==> src/rtl/return_addr_stack_if.sv <==
// return_addr_stack_if: decode-side push/pop requests and the prediction returned to fetch.
interface return_addr_stack_if #(
   parameter int PC_WIDTH = 32,
   parameter int DEPTH    = 8
);
   localparam int PTR_W = $clog2(DEPTH);
   logic                ras_i_stall;
   logic                ras_i_flush;
   logic                ras_i_push;
   logic [PC_WIDTH-1:0] ras_i_push_ra;
   logic                ras_i_pop;
   logic [PC_WIDTH-1:0] ras_o_pred_pc;
   logic                ras_o_change_pc;
   logic [PTR_W:0]      ras_o_count;
   logic                ras_o_overflow;
   logic                ras_o_underflow;
   modport master (
      output ras_i_stall, ras_i_flush, ras_i_push, ras_i_push_ra, ras_i_pop,
      input  ras_o_pred_pc, ras_o_change_pc, ras_o_count, ras_o_overflow, ras_o_underflow
   );
   modport slave (
      input  ras_i_stall, ras_i_flush, ras_i_push, ras_i_push_ra, ras_i_pop,
      output ras_o_pred_pc, ras_o_change_pc, ras_o_count, ras_o_overflow, ras_o_underflow
   );
endinterface

==> src/rtl/return_addr_stack.sv <==
// return_addr_stack: circular return-address predictor; JAL pushes pc+4, JR $ra pops and redirects fetch.
module return_addr_stack #(
   parameter int PC_WIDTH = 32,
   parameter int DEPTH    = 8
) (
   input logic                 ras_i_clk,
   input logic                 ras_i_rst,
   return_addr_stack_if.slave  ras_if
);
   localparam int PTR_W = $clog2(DEPTH);
   localparam logic [PTR_W:0] FULL = (PTR_W+1)'(DEPTH);
   logic [PC_WIDTH-1:0] r_mem [DEPTH];
   logic [PTR_W-1:0]    r_tp;
   logic [PTR_W:0]      r_cnt;
   logic                r_ovf;
   logic                r_unf;
   logic                w_empty;
   logic                w_full;
   logic [PTR_W-1:0]    w_tp_inc;
   logic [PTR_W-1:0]    w_tp_dec;
   assign w_empty  = (r_cnt == '0);
   assign w_full   = (r_cnt == FULL);
   assign w_tp_inc = r_tp + 1'b1;
   assign w_tp_dec = r_tp - 1'b1;
   assign ras_if.ras_o_pred_pc   = w_empty ? '0 : r_mem[r_tp];
   assign ras_if.ras_o_change_pc = ras_if.ras_i_pop & ~ras_if.ras_i_stall & ~ras_if.ras_i_flush & ~w_empty;
   assign ras_if.ras_o_count     = r_cnt;
   assign ras_if.ras_o_overflow  = r_ovf;
   assign ras_if.ras_o_underflow = r_unf;
   always_ff @(posedge ras_i_clk or negedge ras_i_rst) begin
      if (!ras_i_rst) begin
         for (int i = 0; i < DEPTH; i++) r_mem[i] <= '0;
         r_tp  <= '0;
         r_cnt <= '0;
         r_ovf <= 1'b0;
         r_unf <= 1'b0;
      end else if (ras_if.ras_i_flush) begin
         r_tp  <= '0;
         r_cnt <= '0;
         r_ovf <= 1'b0;
         r_unf <= 1'b0;
      end else if (ras_if.ras_i_stall) begin
         r_ovf <= 1'b0;
         r_unf <= 1'b0;
      end else begin
         // a same-cycle pop frees a slot first, so push+pop never overflows
         r_ovf <= ras_if.ras_i_push & ~ras_if.ras_i_pop & w_full;
         r_unf <= ras_if.ras_i_pop & w_empty;
         if (ras_if.ras_i_push && ras_if.ras_i_pop && !w_empty) begin
            r_mem[r_tp] <= ras_if.ras_i_push_ra;
         end else if (ras_if.ras_i_push) begin
            r_tp           <= w_tp_inc;
            r_mem[w_tp_inc] <= ras_if.ras_i_push_ra;
            if (!w_full) r_cnt <= r_cnt + 1'b1;
         end else if (ras_if.ras_i_pop && !w_empty) begin
            r_tp  <= w_tp_dec;
            r_cnt <= r_cnt - 1'b1;
         end
      end
   end
endmodule

==> src/flat_wrapper.sv <==
// flat-port wrapper written by rule: the top's interface ports become plain ports
module return_addr_stack_flat 
#(
   parameter int PC_WIDTH = 32,
   parameter int DEPTH    = 8
)
  (ras_i_clk, ras_i_rst, ras_if_ras_i_stall, ras_if_ras_i_flush, ras_if_ras_i_push, ras_if_ras_i_push_ra, ras_if_ras_i_pop, ras_if_ras_o_pred_pc, ras_if_ras_o_change_pc, ras_if_ras_o_count, ras_if_ras_o_overflow, ras_if_ras_o_underflow);
  return_addr_stack_if #(.PC_WIDTH(PC_WIDTH), .DEPTH(DEPTH)) ras_if_i ();
  input logic ras_i_clk;
  input logic ras_i_rst;
  input wire logic [$bits(ras_if_i.ras_i_stall)-1:0] ras_if_ras_i_stall;
  input wire logic [$bits(ras_if_i.ras_i_flush)-1:0] ras_if_ras_i_flush;
  input wire logic [$bits(ras_if_i.ras_i_push)-1:0] ras_if_ras_i_push;
  input wire logic [$bits(ras_if_i.ras_i_push_ra)-1:0] ras_if_ras_i_push_ra;
  input wire logic [$bits(ras_if_i.ras_i_pop)-1:0] ras_if_ras_i_pop;
  output wire logic [$bits(ras_if_i.ras_o_pred_pc)-1:0] ras_if_ras_o_pred_pc;
  output wire logic [$bits(ras_if_i.ras_o_change_pc)-1:0] ras_if_ras_o_change_pc;
  output wire logic [$bits(ras_if_i.ras_o_count)-1:0] ras_if_ras_o_count;
  output wire logic [$bits(ras_if_i.ras_o_overflow)-1:0] ras_if_ras_o_overflow;
  output wire logic [$bits(ras_if_i.ras_o_underflow)-1:0] ras_if_ras_o_underflow;
  assign ras_if_i.ras_i_stall = ras_if_ras_i_stall;
  assign ras_if_i.ras_i_flush = ras_if_ras_i_flush;
  assign ras_if_i.ras_i_push = ras_if_ras_i_push;
  assign ras_if_i.ras_i_push_ra = ras_if_ras_i_push_ra;
  assign ras_if_i.ras_i_pop = ras_if_ras_i_pop;
  assign ras_if_ras_o_pred_pc = ras_if_i.ras_o_pred_pc;
  assign ras_if_ras_o_change_pc = ras_if_i.ras_o_change_pc;
  assign ras_if_ras_o_count = ras_if_i.ras_o_count;
  assign ras_if_ras_o_overflow = ras_if_i.ras_o_overflow;
  assign ras_if_ras_o_underflow = ras_if_i.ras_o_underflow;
  return_addr_stack #(.PC_WIDTH(PC_WIDTH), .DEPTH(DEPTH)) u_core (.ras_i_clk(ras_i_clk), .ras_i_rst(ras_i_rst), .ras_if(ras_if_i));
endmodule
==> config.mk <==
export PLATFORM = ihp-sg13g2
export DESIGN_NAME = return_addr_stack_flat
export DESIGN_NICKNAME = d
export VERILOG_FILES = /design/src/rtl/return_addr_stack_if.sv /design/src/rtl/return_addr_stack.sv /design/src/flat_wrapper.sv
export SDC_FILE = /design/constraint.sdc
export NUM_CORES = 1
export LEC_CHECK = 0
export ABC_AREA = 0
export BUFFER_PORTS_ARGS = -buffer_cell sg13g2_buf_2
export CAP_MARGIN = 20
export CORE_MARGIN = 30
export CORE_UTILIZATION = 45
export DETAILED_ROUTE_END_ITERATION = 7
export PLACE_DENSITY = 0.67
export SLEW_MARGIN = 40
export SYNTH_ARGS = -nofsm -noshare
export SYNTH_HDL_FRONTEND = slang
export SYNTH_SLANG_ARGS = --single-unit
==> constraint.sdc <==
create_clock -name ras_i_clk -period 3.11 [get_ports ras_i_clk]
set_input_delay 0.311 -clock ras_i_clk [delete_from_list [all_inputs] [get_ports ras_i_clk]]
set_output_delay 0.311 -clock ras_i_clk [all_outputs]
set_load 0.02 [all_outputs]
==> ihp-sg13g2_excerpts/config.mk <==
# Some lines of ihp-sg13g2/config.mk
# The design's config.mk overrides what is set with ?=.
export DONT_USE_CELLS += \
sg13g2_lgcp_1 \
sg13g2_sighold \
sg13g2_slgcp_1 \
sg13g2_dfrbp_2
export MIN_ROUTING_LAYER    ?= Metal2
export MAX_ROUTING_LAYER    ?= Metal5
==> ihp-sg13g2_excerpts/tech.lef <==
# Some lines of ihp-sg13g2/lef/sg13g2_tech.lef
LAYER Metal1
  TYPE ROUTING ;
  DIRECTION HORIZONTAL ;
  PITCH 0.42 ;
  WIDTH 0.16 ;
END Metal1
LAYER Metal2
  TYPE ROUTING ;
  DIRECTION VERTICAL ;
  PITCH 0.48 ;
  WIDTH 0.20 ;
END Metal2
LAYER Metal3
  TYPE ROUTING ;
  DIRECTION HORIZONTAL ;
  PITCH 0.42 ;
  WIDTH 0.20 ;
END Metal3
LAYER Metal4
  TYPE ROUTING ;
  DIRECTION VERTICAL ;
  PITCH 0.48 ;
  WIDTH 0.20 ;
END Metal4
LAYER Metal5
  TYPE ROUTING ;
  DIRECTION HORIZONTAL ;
  PITCH 0.42 ;
  WIDTH 0.20 ;
END Metal5
# Some lines of ihp-sg13g2/lef/sg13g2_stdcell.lef
SITE CoreSite
  CLASS CORE ;
  SIZE 0.48 BY 3.78 ;
END CoreSite
==> ihp-sg13g2_excerpts/setRC.tcl <==
# Some lines of ihp-sg13g2/setRC.tcl
# kohm/um and pF/um, for estimates until the routed wires are extracted.
set_layer_rc -layer Metal2 -resistance 2.53519E-03 -capacitance 1.69121E-04
set_layer_rc -layer Metal3 -resistance 1.54329E-03 -capacitance 1.82832E-04
set_layer_rc -layer Metal4 -resistance 6.31424E-04 -capacitance 1.66454E-04
set_layer_rc -layer Metal5 -resistance 6.84051E-04 -capacitance 8.57431E-05
set_wire_rc -signal -resistance 2.07259E-03 -capacitance 1.73072E-04
set_wire_rc -clock -resistance 2.48603E-03 -capacitance 1.44812E-04
==> ihp-sg13g2_excerpts/cells.lib <==
/* Excerpt of the cell library that the flow read, with its values unchanged. Cells: for some kinds
   of gate, the type with the most total area after synthesis (run 1). Some cells of the worst setup
   path after synthesis (run 1) are included. Some of that path's arcs have their delay table, in
   full. Of an arc's conditions, only those that set its delay on the path are kept. Everything else
   is left out. */
/* ihp-sg13g2/lib/sg13g2_stdcell_typ_1p20V_25C.lib */
library (sg13g2_stdcell_typ_1p20V_25C) {
  delay_model : table_lookup;
  capacitive_load_unit (1,pf);
  leakage_power_unit : "1pW";
  time_unit : "1ns";
  voltage_unit : "1V";
  nom_temperature : 25;
  nom_voltage : 1.2;
  operating_conditions (sg13g2_stdcell_typ_1p20V_25C) {
    process : 1;
    temperature : 25;
    voltage : 1.2;
  }
  lu_table_template (TIMING_DELAY_7x7ds1) {
    variable_1 : input_net_transition;
    variable_2 : total_output_net_capacitance;
  }
  cell (sg13g2_buf_8) {
    area : 23.5872;
    pin (X) {
      direction : "output";
      function : "A";
      timing () {
        related_pin : "A";
        timing_sense : positive_unate;
        timing_type : combinational;
        cell_rise (TIMING_DELAY_7x7ds1) {
          index_1 ("0.0186, 0.0966, 0.174, 0.3294, 0.6408, 1.263, 2.5074");
          index_2 ("0.001, 0.1872, 0.312, 0.5184, 0.864, 1.44, 2.4");
          values ( \
            "0.0558704, 0.128711, 0.172578, 0.244419, 0.365035, 0.565099, 0.898737", \
            "0.0936785, 0.167695, 0.211413, 0.283443, 0.403843, 0.604508, 0.938082", \
            "0.118276, 0.194256, 0.23788, 0.309986, 0.430223, 0.630608, 0.964049", \
            "0.153844, 0.234287, 0.277558, 0.348997, 0.468887, 0.668695, 1.00243", \
            "0.202884, 0.292883, 0.335451, 0.406911, 0.526009, 0.725633, 1.05896", \
            "0.269509, 0.377137, 0.419155, 0.489546, 0.608051, 0.806617, 1.13888", \
            "0.359444, 0.487487, 0.536873, 0.606497, 0.725066, 0.923544, 1.25452" \
          );
        }
      }
    }
    pin (A) {
      direction : "input";
      capacitance : 0.00856578;
    }
  }
  cell (sg13g2_dfrbpq_1) {
    area : 48.9888;
    cell_leakage_power : 510.516;
    pin (Q) {
      direction : "output";
      function : "IQ";
    }
    pin (CLK) {
      direction : "input";
      capacitance : 0.00276968;
    }
    pin (D) {
      direction : "input";
      capacitance : 0.00141962;
    }
    pin (RESET_B) {
      direction : "input";
      capacitance : 0.00508666;
    }
    ff (IQ,IQN) {
      clear : "RESET_B'";
      clocked_on : "CLK";
      next_state : "D";
    }
  }
  cell (sg13g2_mux2_1) {
    area : 18.144;
    cell_leakage_power : 246.339;
    pin (X) {
      direction : "output";
      function : "(!S*A0)+(S*A1)";
      timing () {
        related_pin : "S";
        timing_sense : negative_unate;
        timing_type : combinational;
        when : "(A0 * !A1)";
        cell_fall (TIMING_DELAY_7x7ds1) {
          index_1 ("0.0186, 0.0966, 0.174, 0.3294, 0.6408, 1.263, 2.5074");
          index_2 ("0.001, 0.0234, 0.039, 0.0648, 0.108, 0.18, 0.3");
          values ( \
            "0.138607, 0.204684, 0.240811, 0.299048, 0.395457, 0.555442, 0.821987", \
            "0.171992, 0.237997, 0.274246, 0.332492, 0.428918, 0.58914, 0.855724", \
            "0.193266, 0.259153, 0.295551, 0.353757, 0.450214, 0.610351, 0.876965", \
            "0.223782, 0.289763, 0.326061, 0.384371, 0.480781, 0.640974, 0.90745", \
            "0.268417, 0.334422, 0.370815, 0.429111, 0.525507, 0.685743, 0.952196", \
            "0.330238, 0.396961, 0.433315, 0.491585, 0.588106, 0.748273, 1.01484", \
            "0.412935, 0.481315, 0.517845, 0.576458, 0.672935, 0.833431, 1.0999" \
          );
        }
      }
    }
    pin (A0) {
      direction : "input";
      capacitance : 0.00278055;
    }
    pin (A1) {
      direction : "input";
      capacitance : 0.00288461;
    }
    pin (S) {
      direction : "input";
      capacitance : 0.00505031;
    }
  }
  cell (sg13g2_o21ai_1) {
    area : 9.072;
    cell_leakage_power : 126.64;
    pin (Y) {
      direction : "output";
      function : "!((A1+A2)*B1)";
    }
    pin (A1) {
      direction : "input";
      capacitance : 0.00337155;
    }
    pin (A2) {
      direction : "input";
      capacitance : 0.0033406;
    }
    pin (B1) {
      direction : "input";
      capacitance : 0.00320963;
    }
  }
}
; ---- After elaboration in Yosys (flattened, before gate mapping)
; Index checks and enable logic that the tools add are counted.
[classes]
addsub = 4
multipliers = 0
div_mod_pow = 0
magnitude_cmp = 4
eq_ne = 4
shift = 0
n_mux = 27
n_bitwise = 12
n_reduce_logical = 12
[op_table]
columns = operator, count
row1 = 256-bit bitwise mux, 2
row2 = 256-bit two-way mux, 2
row3 = 32-bit demux with 3-bit select, 2
row4 = 32-bit two-way mux, 5
row5 = 32-bit binary-select mux with 3-bit select, 1
row6 = 4-bit two-way mux, 6
row7 = 3-bit two-way mux, 5
row8 = "4-bit >= comparator, second input constant", 2
row9 = "4-bit by 1-bit < comparator with 1-bit output, second input constant", 2
row10 = 3-bit inverter with 4-bit output, 2
row11 = 1-bit bitwise AND, 6
row12 = 3-bit AND reduction, 2
row13 = 1-bit logical AND, 5
row14 = "4-bit by 1-bit adder with 4-bit output, second input constant", 1
row15 = "4-bit == test, second input constant", 1
row16 = 4-bit logical NOT, 1
row17 = 1-bit two-way mux, 4
row18 = 1-bit inverter, 4
row19 = 4-bit AND reduction, 1
row20 = "4-bit by 1-bit subtractor with 4-bit output, second input constant", 1
row21 = "3-bit by 1-bit adder with 3-bit output, second input constant", 1
row22 = "3-bit inequality test, second input constant", 1
row23 = 3-bit nonzero test, 1
row24 = "3-bit by 1-bit subtractor with 3-bit output, second input constant", 1
row25 = 4 further kinds, 4
[word_totals]
register_bits = 265
latch_bits = 0
mem_bits_rw = 0
rom_bits = 0
out_inout_bits = 39
elab_cells = 75
mem_count = 0

; ---- Depth between registers and ports, before layout
; Gate-level depths: netlist (run 1).
[depth]
word_depth = 9
ltp_mapped = 10

; ---- Worst setup path after synthesis (run 1)
; OpenSTA, ideal clock, no wires.
[synth_timing]
path_kind = input to register
from = in ras_if_ras_i_pop
to = reg u_core.r_mem[10] (netlist name)
setup_time_ns = 0.122
arrival_time_ns = 1.292
t_required_ns = 2.988
setup_slack_ns = 1.696
stages = 7
path_cell_list = buf_8 -> nand2_2 -> o21ai_1 -> nand3_1 -> nor2_2 -> buf_8 -> mux2_1
[synth_via]
elab_chain_cells = 4
word_cells_on_any_way = 5
cone_classes = 1 x mux / 4 x reduce/logical
[synth_rtl]
columns = element, line
row1 = start: declaration, flat_wrapper.sv:15  ; input wire logic [$bits(ras_if_i.ras_i_pop)-1:0] ras_if_ras_i_pop;
row2 = 1-bit logical AND * (2 in a row), return_addr_stack.sv:49  ; if (ras_if.ras_i_push && ras_if.ras_i_pop && !w_empty) begin
row3 = 2-bit nonzero test (no line), --
row4 = 3-bit AND reduction (no line), --
row5 = end signal: indexed assignment, return_addr_stack.sv:50  ; r_mem[r_tp] <= ras_if.ras_i_push_ra;
row6 = end signal: indexed assignment, return_addr_stack.sv:53  ; r_mem[w_tp_inc] <= ras_if.ras_i_push_ra;
row7 = end: declaration, return_addr_stack.sv:12  ; logic [PC_WIDTH-1:0] r_mem [DEPTH];
; Every way passes the cells marked *; elsewhere a longest branch is shown, timed or not.
; A chain may end at the register's enable or synchronous reset.

; ---- Worst setup path in the final report (run 1)
[layout_timing]
from = reg u_core.r_tp[0]
to = out ras_if_ras_o_pred_pc[13]
[layout_via]
elab_chain_cells = 5
[layout_rtl]
columns = element, line
row1 = start: declaration, return_addr_stack.sv:13  ; logic [PTR_W-1:0] r_tp;
row2 = start signal: assignment, return_addr_stack.sv:52  ; r_tp <= w_tp_inc;
row3 = start signal: assignment, return_addr_stack.sv:56  ; r_tp <= w_tp_dec;
row4 = 3-bit inverter with 4-bit output (implied by the code), return_addr_stack.sv:25  ; assign ras_if.ras_o_pred_pc = w_empty ? '0 : r_mem[r_tp];
row5 = 32-bit binary-select mux with 3-bit select, return_addr_stack.sv:25
row6 = 32-bit two-way mux (implied by the code) (2 in a row), return_addr_stack.sv:25
row7 = 32-bit two-way mux, return_addr_stack.sv:25
row8 = end: declaration, flat_wrapper.sv:16  ; output wire logic [$bits(ras_if_i.ras_o_pred_pc)-1:0] ras_if_ras_o_pred_pc;
; Every way passes these cells. The select of a mux whose other input is x is not followed.

; ---- The excerpt's cells in the synthesized netlist (run 1)
[synth_cell_usage]
columns = cell, count, area_um2
row1 = dfrbpq_1, 265, 12982.0
row2 = mux2_1, 194, 3519.9
row3 = o21ai_1, 131, 1188.4
row4 = buf_8, 8, 188.7
row5 = other types (26), 652, 7827.2
row6 = total, 1250, 25706.3

; ---- Slew, load and delay along the worst setup path after synthesis (run 1)
; OpenSTA, ideal clock, no wires.
[synth_launch]
path_kind = input to register
port_arrival_ns = 0.3110
[synth_path_arcs]
columns = cell, arc, edges, in_slew_ns, fanout, load_pF, cell_delay_ns
row1 = buf_8, A -> X, rise -> rise, 0.0000, 8, 0.0295, 0.0580
row2 = nand2_2, B -> Y, rise -> fall, 0.0273, 4, 0.0173, 0.0722
row3 = o21ai_1, A2 -> Y, fall -> rise, 0.0632, 4, 0.0180, 0.1979
row4 = nand3_1, B -> Y, rise -> fall, 0.2121, 2, 0.0109, 0.1755
row5 = nor2_2, B -> Y, fall -> rise, 0.1333, 5, 0.0363, 0.1870
row6 = buf_8, A -> X, rise -> rise, 0.1757, 10, 0.0510, 0.1391
row7 = mux2_1, S -> X, rise -> fall, 0.0450, 1, 0.0014, 0.1512
[synth_path_end]
arrival_time_ns = 1.2917
t_required_ns = 2.9877
setup_slack_ns = 1.6960

==> flow_summary.yaml, run 1 <==
outcome:
  status: "completed"
synth:
  yosys.area.top_type: "dfrbpq_1"
  synth_area_sq_um: 25710
  syn-num-nets: 1288
  synth-warning-count: 1
  synth.most_common_cell: "dfrbpq_1"
  ys_seq_area_frac: 0.5050
  synth_flop_cell: "dfrbpq_1"
  synthCells: 1250
  synth_area_leaders: "dfrbpq_1 (51%), mux2_1 (14%), mux4_1 (9.5%), o21ai_1 (4.6%), a221oi_1 (3.6%)"
  synth_top_area_share: 0.5050
  ys_top_cells_by_count: "dfrbpq_1 (265), mux2_1 (194), o21ai_1 (131)"
  syn_avg_cell_area_sq_um: 20.57
  netlist-cell-type-count: 30
  synth-seq-cells: 265
timing:
  clock_skew_ns: 0.01068
  rsz0062_at_grt: "false"
  fin_crit_sh: 0.7449
  setup_viol: 0
  fmax_ghz: 0.4316
  setup-tns-final_ns: 0
  timing.slew.headroom: 0.7378
  worst_pin_slew_ns: 0.6573
  hold_viol: 0
  slew_violations: 0
  drv_fanout: 0
  period_needed_ns: 2.317
global_routing:
  antenna_found_initial: 0
  overflow: 0
  grt_max_degree: 9
  track_usage: 0.07671
  grt_pass1_wl_um: 80650
  grt_pass1_vias: 10780
route:
  routed_via_density: 7.218
  wl_per_cell_um: 36.80
  vias: 10510
  metal2_length_um: 28280
  route.metal4.wl_um: 1549
  wirelength_um: 53580
  wl_metal3_um: 23760
  drc: 0
  dr.first_iter.drc_count: 545
  ant_nets: 0
  highest_layer: "Metal4"
  drt_first_pass_iters: 4
setup_path:
  cp_slowest_stage_delay_ns: 0.27
  r2r_start: "u_core.ras_if.ras_o_count[1]"
  path_max_fanout: 8
  crit_path_start: "u_core.r_tp[0]"
  cp_common_cell: "buf_1"
  startpoint_type: "flip-flop"
  path_cells: "buf_1 -> buf_1 -> buf_1 -> buf_1 -> mux4_1 -> nand2b_1 -> a21oi_1 -> buf_2"
  slowest_stage: "dfrbpq_1"
  critical_path_class: "reg -> out"
  cp.required_ns: 2.80
  end_kind: "output port"
  path_delay_family: "buffers and inverters"
  crit_buf_inv: 5
  critPathArrivalTime_ns: 2.01
floorplan:
  die_h_um: 299.0
  io_pins: 77
  core_sq_um: 56810
  start_util: 0.4525
  fp.dieW_um: 299.0
  row_count: 63
  tap_cells: 0
  die_area_sq_um: 89410
power_and_ir_drop:
  leakage_nw: 1953
  power_frac_comb: 0.143
  p_int_mw: 8.579
  pwr-share-clk: 0.299
  p_switching_mw: 2.037
  p_per_area_nw_per_um2: 369.1
  sequentialPowerShare: 0.558
  switching_share: 0.1918
  peakVddDrop_uv: 5360
flow_run:
  max_cap_violations: 0
finish:
  area_growth_pct: 11.90
  stdcell_count: 1456
  finalCoreUtilization: 0.5063
  fill_cells: 3022
  drive_gt1_frac: 0.09753
  nets: 1488
  final-seq-area_sq_um: 12980
  multi_input_area_sq_um: 11360
  num_antenna_cells: 0
worst_hold_path:
  hp-start: "ras_if_ras_i_flush"
  hp-class: "in -> reg"
clock_network:
  cts_made_buffers: 43
  clk_pin_slew_ns: 0.03
  cts.repair.resized: 0
  clk_path_buf_depth: 3
  cts_sinks: 265
  cts-root-buf: "buf_8"
  clock_latency_ns: 0.31
  tritoncts: "built"
  post_cts.repair.setup_buffers: 0
  cts-htree-levels: 3
  ctsHoldBuffers: 0
place:
  dp_hpwl_um: 39570
  dp.cells: 1405
  gp_congestion: 0.4970
  place.port_buffers: 76
-- stage by stage --
step | total power, mW | hold WS, ns | area [sq um] | setup WS [ns]
global route | 10.93 | 0.1657 | 28770 | 0.6463
finish | 10.62 | 0.1919 | 28770 | 0.7933
global placement | 7.418 | 0.3081 | 26690 | 1.032
floorplan | 7.006 | 0.2988 | 25710 | 1.696
CTS | 10.63 | 0.1626 | 28770 | 0.7783
detailed placement | 7.467 | 0.3095 | 26690 | 1.020
-- per-layer routing --
layer | track usage | up-vias
Metal4 | 0.001431 | 0
Metal1 | - | 5191
Metal2 | 0.1903 | 5062
Metal3 | 0.1218 | 257
Metal5 | 0 | -
-- path summary, 6_finish.rpt --
kind,end,slack (ns),cells after the start
worst max-delay path,ras_if_ras_o_pred_pc[13],0.79,8
worst min-delay path,u_core.ras_if.ras_o_count[3],0.19,2
worst max register to register,u_core.r_mem[242],1.05,7
worst min register to register,u_core.r_mem[117],0.31,1
max in group asynchronous,u_core.r_mem[67],1.86,5
min in group asynchronous,u_core.ras_if.ras_o_count[3],0.29,1
-- cell families after synthesis --
kind of cell | count (synthesis) | share of synthesized area
DFF | 265 | 0.5050
AOI/OAI and AO/OA | 239 | 0.09846
muxes | 258 | 0.2318
xor gates and xnor gates | 6 | 0.003388
buffers and inverters | 149 | 0.05301
and+or+nand+nor | 333 | 0.1083
-- cells in the final DEF, fill, tap and decap left out, types with 5 or more instances in the layout --
cell type / instances
inv_1: 6
buf_2: 81
mux2_1: 194
or3_1: 5
nor3_1: 8
a21oi_1: 40
o21ai_1: 131
a221oi_1: 64
or2_1: 23
buf_1: 218
xnor2_1: 5
mux4_1: 64
nand2_1: 82
buf_16: 41
nand2b_1: 98
buf_8: 9
dfrbpq_1: 265
nor2_1: 97
-- state kept, by name, indices dropped and copies added (netlist names) --
signal / cells
u_core.r_mem: 256
u_core.r_tp: 3
u_core.ras_if.ras_o_count: 4
u_core.ras_if.ras_o_overflow: 1
u_core.ras_if.ras_o_underflow: 1
-- cell type report --
type                            count  area share
Timing Repair Buffer              299     0.08055
Clock buffer                       50     0.07203
Inverter                            5   0.0009461
Sequential cell                   265      0.4513
Clock inverter                      1   0.0001892
Multi-Input combinational cell    836      0.3950
-- worst reg2reg max path, delay by kind of cell, from the launching register on --
kind	cells	stage delay, ns
AO/OA/AOI/OAI	1	0.51
buffers and inverters	2	0.51
AND/OR/NAND/NOR	3	0.47
flip-flops	1	0.24
multiplexers	1	0.19
-- power groups by stage --
stage / clock network (mW) / registers, mW / logic (mW)
finish: 3.17 / 5.93 / 1.52
global route: 3.30 / 5.98 / 1.65
CTS: 3.18 / 5.93 / 1.52
detailed placement: 0 / 5.96 / 1.51
global placement: 0 / 5.94 / 1.47
floorplan: 0 / 5.82 / 1.18
(Power assumes the default switching activity.)
==> run 2: changes to the inputs <==
Settings changed: ABC_AREA 0 to 1, PLACE_DENSITY 0.67 to 0.7.
Clock period 3.11 ns to 2.1 ns, I/O delays scaled along.
==> flow_summary.yaml, run 2 <==
setup_path:
  ff2ff_setup_slack_ns: 0.43
  r2r_end: "u_core.r_mem[23]"
  startpoint_type: "flip-flop"
  cp.required_ns: 1.89
  critPathArrivalTime_ns: 1.75
  end_kind: "output port"
  critical_path_class: "reg -> out"
  path_max_fanout: 8
  reg2reg_depth: 10
  crit_end: "ras_if_ras_o_pred_pc[22]"
  r2r_start: "u_core.r_tp[1]"
  crit_path_start: "u_core.ras_if.ras_o_count[0]"
clock_network:
  cts.repair.resized: 0
  cts-root-buf: "buf_8"
  ctsHoldBuffers: 0
  clk_pin_slew_ns: 0.03
  cts-htree-levels: 3
  cts_sinks: 265
  post_cts.repair.setup_buffers: 0
  cts_made_buffers: 43
  clock_latency_ns: 0.31
  clk_path_buf_depth: 3
  tritoncts: "built"
synth:
  yosys.area.top_type: "dfrbpq_1"
  synth-seq-cells: 265
  synth_flop_cell: "dfrbpq_1"
  synth_area_leaders: "dfrbpq_1 (55%), o21ai_1 (10%), nand2_1 (9.7%), buf_16 (9.4%), a22oi_1 (3.5%)"
  synth_top_area_share: 0.5485
  syn-num-nets: 1313
  ys_seq_area_frac: 0.5485
  synthCells: 1275
  netlist-cell-type-count: 27
  synth-warning-count: 1
  syn_avg_cell_area_sq_um: 18.57
  synth.most_common_cell: "nand2_1"
  ys_top_cells_by_count: "nand2_1 (317), dfrbpq_1 (265), o21ai_1 (263)"
  synth_area_sq_um: 23670
flow_run:
  max_cap_violations: 0
route:
  drc: 0
  wl_per_cell_um: 31.58
  vias: 10210
  ant_nets: 0
  drt_first_pass_iters: 4
  dr.first_iter.drc_count: 588
  routed_via_density: 6.814
  wirelength_um: 47340
timing:
  fin_crit_sh: 0.9324
  setup-tns-final_ns: 0
  timing.slew.headroom: 0.8808
  worst_pin_slew_ns: 0.2988
  setup_viol: 0
  period_needed_ns: 1.958
  slew_violations: 0
  rsz0062_at_grt: "false"
  timing.final.ws_setup_ns: 0.1420
  hold_ws_ns: 0.07251
  hold_viol: 0
  clock_skew_ns: 0.009113
  fmax_ghz: 0.5107
  drv_fanout: 0
floorplan:
  fp.dieW_um: 289.4
  io_pins: 77
  die_area_sq_um: 83720
  die_h_um: 289.4
  tap_cells: 0
  start_util: 0.4558
  core_sq_um: 51930
  row_count: 60
finish:
  area_growth_pct: 6.370
  stdcell_count: 1499
  mostFrequentLayoutCells: "nand2_1 (317), dfrbpq_1 (265), o21ai_1 (263)"
  num_antenna_cells: 0
  regMostFlops: "u_core.r_mem"
  largest_reg_flops: 256
  fin_area_sq_um: 25180
  fill_cells: 2971
  nets: 1531
  mostFrequentLayoutCell: "nand2_1"
  drive_gt1_frac: 0.1194
power_and_ir_drop:
  leakage_nw: 1829
  p_per_area_nw_per_um2: 722.1
  peakVddDrop_uv: 15180
global_routing:
  track_usage: 0.07226
  overflow: 0
  grt_pass1_vias: 10340
  grt_max_degree: 9
  antenna_found_initial: 0
  grt_pass1_wl_um: 72550
place:
  gp_congestion: 0.4981
  dp_hpwl_um: 34850
  dp_slack_ns: 0.4136
  place.port_buffers: 76
  dp.cells: 1448
  placed_cell_area_sq_um: 23090
worst_hold_path:
  hp-class: "in -> reg"
outcome:
  status: "completed"
-- run 2: layout make-up --
class	count	area (sq um)	share of cell area
Multi-Input combinational cell	865	7648	0.3037
Sequential cell	265	12980	0.5156
Inverter	46	254.0	0.01009
Clock inverter	1	5.443	0.0002162
Timing Repair Buffer	272	2217	0.08806
Clock buffer	50	2072	0.08229
-- run 2: per-layer routing --
layer | track usage | vias up | routed length, um
Metal5 | 0 | - | 14
Metal4 | 0.0002022 | 2 | 1460
Metal3 | 0.1207 | 219 | 22080
Metal2 | 0.1732 | 4943 | 23780
Metal1 | - | 5050 | -
-- run 2: per-stage QoR --
stage            util  total power [mW]
2_1_floorplan       -             12.50
3_5_place_dp   0.4446             13.50
5_1_grt        0.4849             18.90
6_report       0.4849             18.18
4_1_cts        0.4846             18.21
3_3_place_gp   0.4446             13.37
-- run 2: worst min path at each step --
stage	slack (ns)	depth (start not counted)	to	from
after floorplan	0.27	2	u_core.r_mem[135]	u_core.r_mem[135]
after global placement	0.28	2	u_core.r_mem[153]	u_core.r_mem[153]
final	0.07	2	u_core.ras_if.ras_o_overflow	ras_if_ras_i_pop
after global routing	0.06	2	u_core.ras_if.ras_o_overflow	ras_if_ras_i_pop
after detailed placement	0.28	2	u_core.r_mem[76]	u_core.r_mem[76]
after CTS	0.05	2	u_core.ras_if.ras_o_overflow	ras_if_ras_i_pop
-- run 2: power breakdown --
group	internal (mW)	switching, mW
sequential	9.85	0.760
combinational	1.16	1.71
clock	3.14	1.56
total	14.1	4.03
-- run 2: critical path, stage by stage, from the launching register on --
cell      delay, ns
dfrbpq_1       0.26
nor2_2         0.07
nand2_2        0.04
buf_2          0.13
buf_1          0.25
buf_1          0.32
nand2_1        0.14
a21oi_1        0.11
buf_2          0.13
-- run 2: kinds of logic (layout without fill, tap and decap cells) --
kind of cell	after synthesis	in the layout	synth area share
AOI/OAI and AO/OA	424	424	0.1749
xor gates and xnor gates	2	2	0.001227
and+or+nand+nor	439	439	0.1466
DFF	265	265	0.5485
buffers and inverters	145	369	0.1288
==> run 3: changes to the inputs <==
Settings changed: PLACE_DENSITY 0.7 to 0.68.
Clock period 2.1 ns to 1.95 ns, I/O delays scaled along.
==> flow_summary.yaml, run 3 (synthesis results as in run 2) <==
outcome:
  status: "completed"
timing:
  drv_fanout: 0
  setup-tns-final_ns: 0
  worst_pin_slew_ns: 0.3004
  timing.slew.headroom: 0.8802
  rsz0062_at_grt: "false"
  clock_skew_ns: 0.008842
  timing.final.ws_setup_ns: 0.1370
  fmax_ghz: 0.5516
  slew_violations: 0
  hold_viol: 0
  fin_crit_sh: 0.9297
  setup_viol: 0
  period_needed_ns: 1.813
power_and_ir_drop:
  p_int_mw: 15.25
  pwr-share-clk: 0.258
  p_switching_mw: 4.278
  peakVddDrop_uv: 10160
  leakage_nw: 1820
  power_frac_comb: 0.157
  p_per_area_nw_per_um2: 774.1
  switching_share: 0.2190
  sequentialPowerShare: 0.585
worst_hold_path:
  hp-class: "in -> reg"
  holdPathStages: 2
setup_path:
  crit_buf_inv: 5
  startpoint_type: "flip-flop"
  r2r_start: "u_core.ras_if.ras_o_count[0]"
  reg2reg_depth: 11
  r2r_end: "u_core.r_mem[255]"
  critPathArrivalTime_ns: 1.62
  path_max_fanout: 8
  slowest_stage: "dfrbpq_1"
  crit_end: "ras_if_ras_o_pred_pc[22]"
  path_cells: "inv_1 -> nor2_1 -> buf_4 -> buf_2 -> buf_4 -> nand2_1 -> nand3_1 -> nand2_1 -> a21oi_1 -> buf_2"
  critical_path_class: "reg -> out"
  ff2ff_setup_slack_ns: 0.16
  crit_path_start: "u_core.r_tp[0]"
  end_kind: "output port"
  cp.required_ns: 1.75
  path_delay_family: "buffers and inverters"
  worstSetupPathDepth: 10
  cp_slowest_stage_delay_ns: 0.23
clock_network:
  cts-htree-levels: 3
  cts_sinks: 265
  tritoncts: "built"
  post_cts.repair.setup_buffers: 0
  cts-root-buf: "buf_8"
  clk_pin_slew_ns: 0.03
  clock_latency_ns: 0.31
  cts_made_buffers: 43
  clk_path_buf_depth: 3
floorplan:
  die_area_sq_um: 83720
  row_count: 60
  die_h_um: 289.4
  io_pins: 77
  core_sq_um: 51930
  tap_cells: 0
  start_util: 0.4558
  fp.dieW_um: 289.4
route:
  drt_first_pass_iters: 5
  routed_via_density: 6.693
  metal2_length_um: 24340
  ant_nets: 0
  wl_per_cell_um: 31.24
  highest_layer: "Metal5"
  vias: 10040
  drc: 0
  wl_metal3_um: 21540
  route.metal4.wl_um: 948
  wirelength_um: 46870
  dr.first_iter.drc_count: 485
flow_run:
  max_cap_violations: 0
finish:
  mostFrequentLayoutCells: "nand2_1 (316), dfrbpq_1 (265), o21ai_1 (263)"
  drive_gt1_frac: 0.1393
  fin_area_sq_um: 25230
  multi_input_area_sq_um: 7651
  num_antenna_cells: 0
  regMostFlops: "u_core.r_mem"
  finalCoreUtilization: 0.4858
  final-seq-area_sq_um: 12980
  nets: 1532
  fill_cells: 3000
  stdcell_count: 1500
  area_growth_pct: 6.584
  largest_reg_flops: 256
  mostFrequentLayoutCell: "nand2_1"
place:
  placed_cell_area_sq_um: 23100
  dp_hpwl_um: 34200
  dp.cells: 1449
  dp_slack_ns: 0.2256
  gp_congestion: 0.4990
  place.port_buffers: 76
global_routing:
  overflow: 0
  grt_pass1_vias: 10470
  antenna_found_initial: 0
  track_usage: 0.07121
  grt_max_degree: 9
  grt_pass1_wl_um: 72140
run 3: cell count changes in the layout (fill, tap and decap cells not counted), sizes merged:
cell	before	now
buf	322	323
run 3: what timing repair did:
action | in CTS | in global routing
gates resized for setup | 3 | 18
hold endpoints to repair | 0 | 0
pin swaps | 0 | 0
setup endpoints to repair | 14 | 28
hold buffers | 0 | 0
run 3: per-layer routing:
layer / GRT usage / vias to the layer above
Metal5: 0 / -
Metal4: 0.0003539 / 5
Metal3: 0.1178 / 174
Metal2: 0.1720 / 4808
Metal1: - / 5053
run 3: power groups by stage:
stage	combinational [mW]	clock (mW)	sequential [mW]
after floorplan	2.24	0	11.2
after global placement	2.95	0	11.4
after detailed placement	3.06	0	11.5
after CTS	3.08	5.06	11.4
after global routing	3.47	5.24	11.6
final	3.06	5.04	11.4
run 3: through the flow:
stage | total power, mW | hold slack [ns]
after global placement | 14.37 | 0.2768
after CTS | 19.57 | 0.04645
final | 19.53 | 0.07243
after global routing | 20.30 | 0.03560
after detailed placement | 14.52 | 0.2811
after floorplan | 13.46 | 0.2537
run 3: worst min path at each step:
| stage | from | to | slack, ns |
|---|---|---|---|
| 3_5_place_dp | u_core.r_mem[199] | u_core.r_mem[199] | 0.28 |
| 2_1_floorplan | ras_if_ras_i_pop | u_core.ras_if.ras_o_overflow | 0.25 |
| 6_report | ras_if_ras_i_pop | u_core.ras_if.ras_o_overflow | 0.07 |
| 4_1_cts | ras_if_ras_i_pop | u_core.ras_if.ras_o_overflow | 0.05 |
| 3_3_place_gp | u_core.r_mem[212] | u_core.r_mem[212] | 0.28 |
| 5_1_grt | ras_if_ras_i_pop | u_core.ras_if.ras_o_overflow | 0.04 |
run 3: area by class of cell:
| class | instances | share of cell area |
|---|---|---|
| clock buffers | 50 | 0.08213 |
| clock inverters | 1 | 0.0002158 |
| inverters | 46 | 0.01007 |
| multi-input cells | 865 | 0.3033 |
| flip-flops and latches | 265 | 0.5146 |
| repair buffers | 273 | 0.08975 |
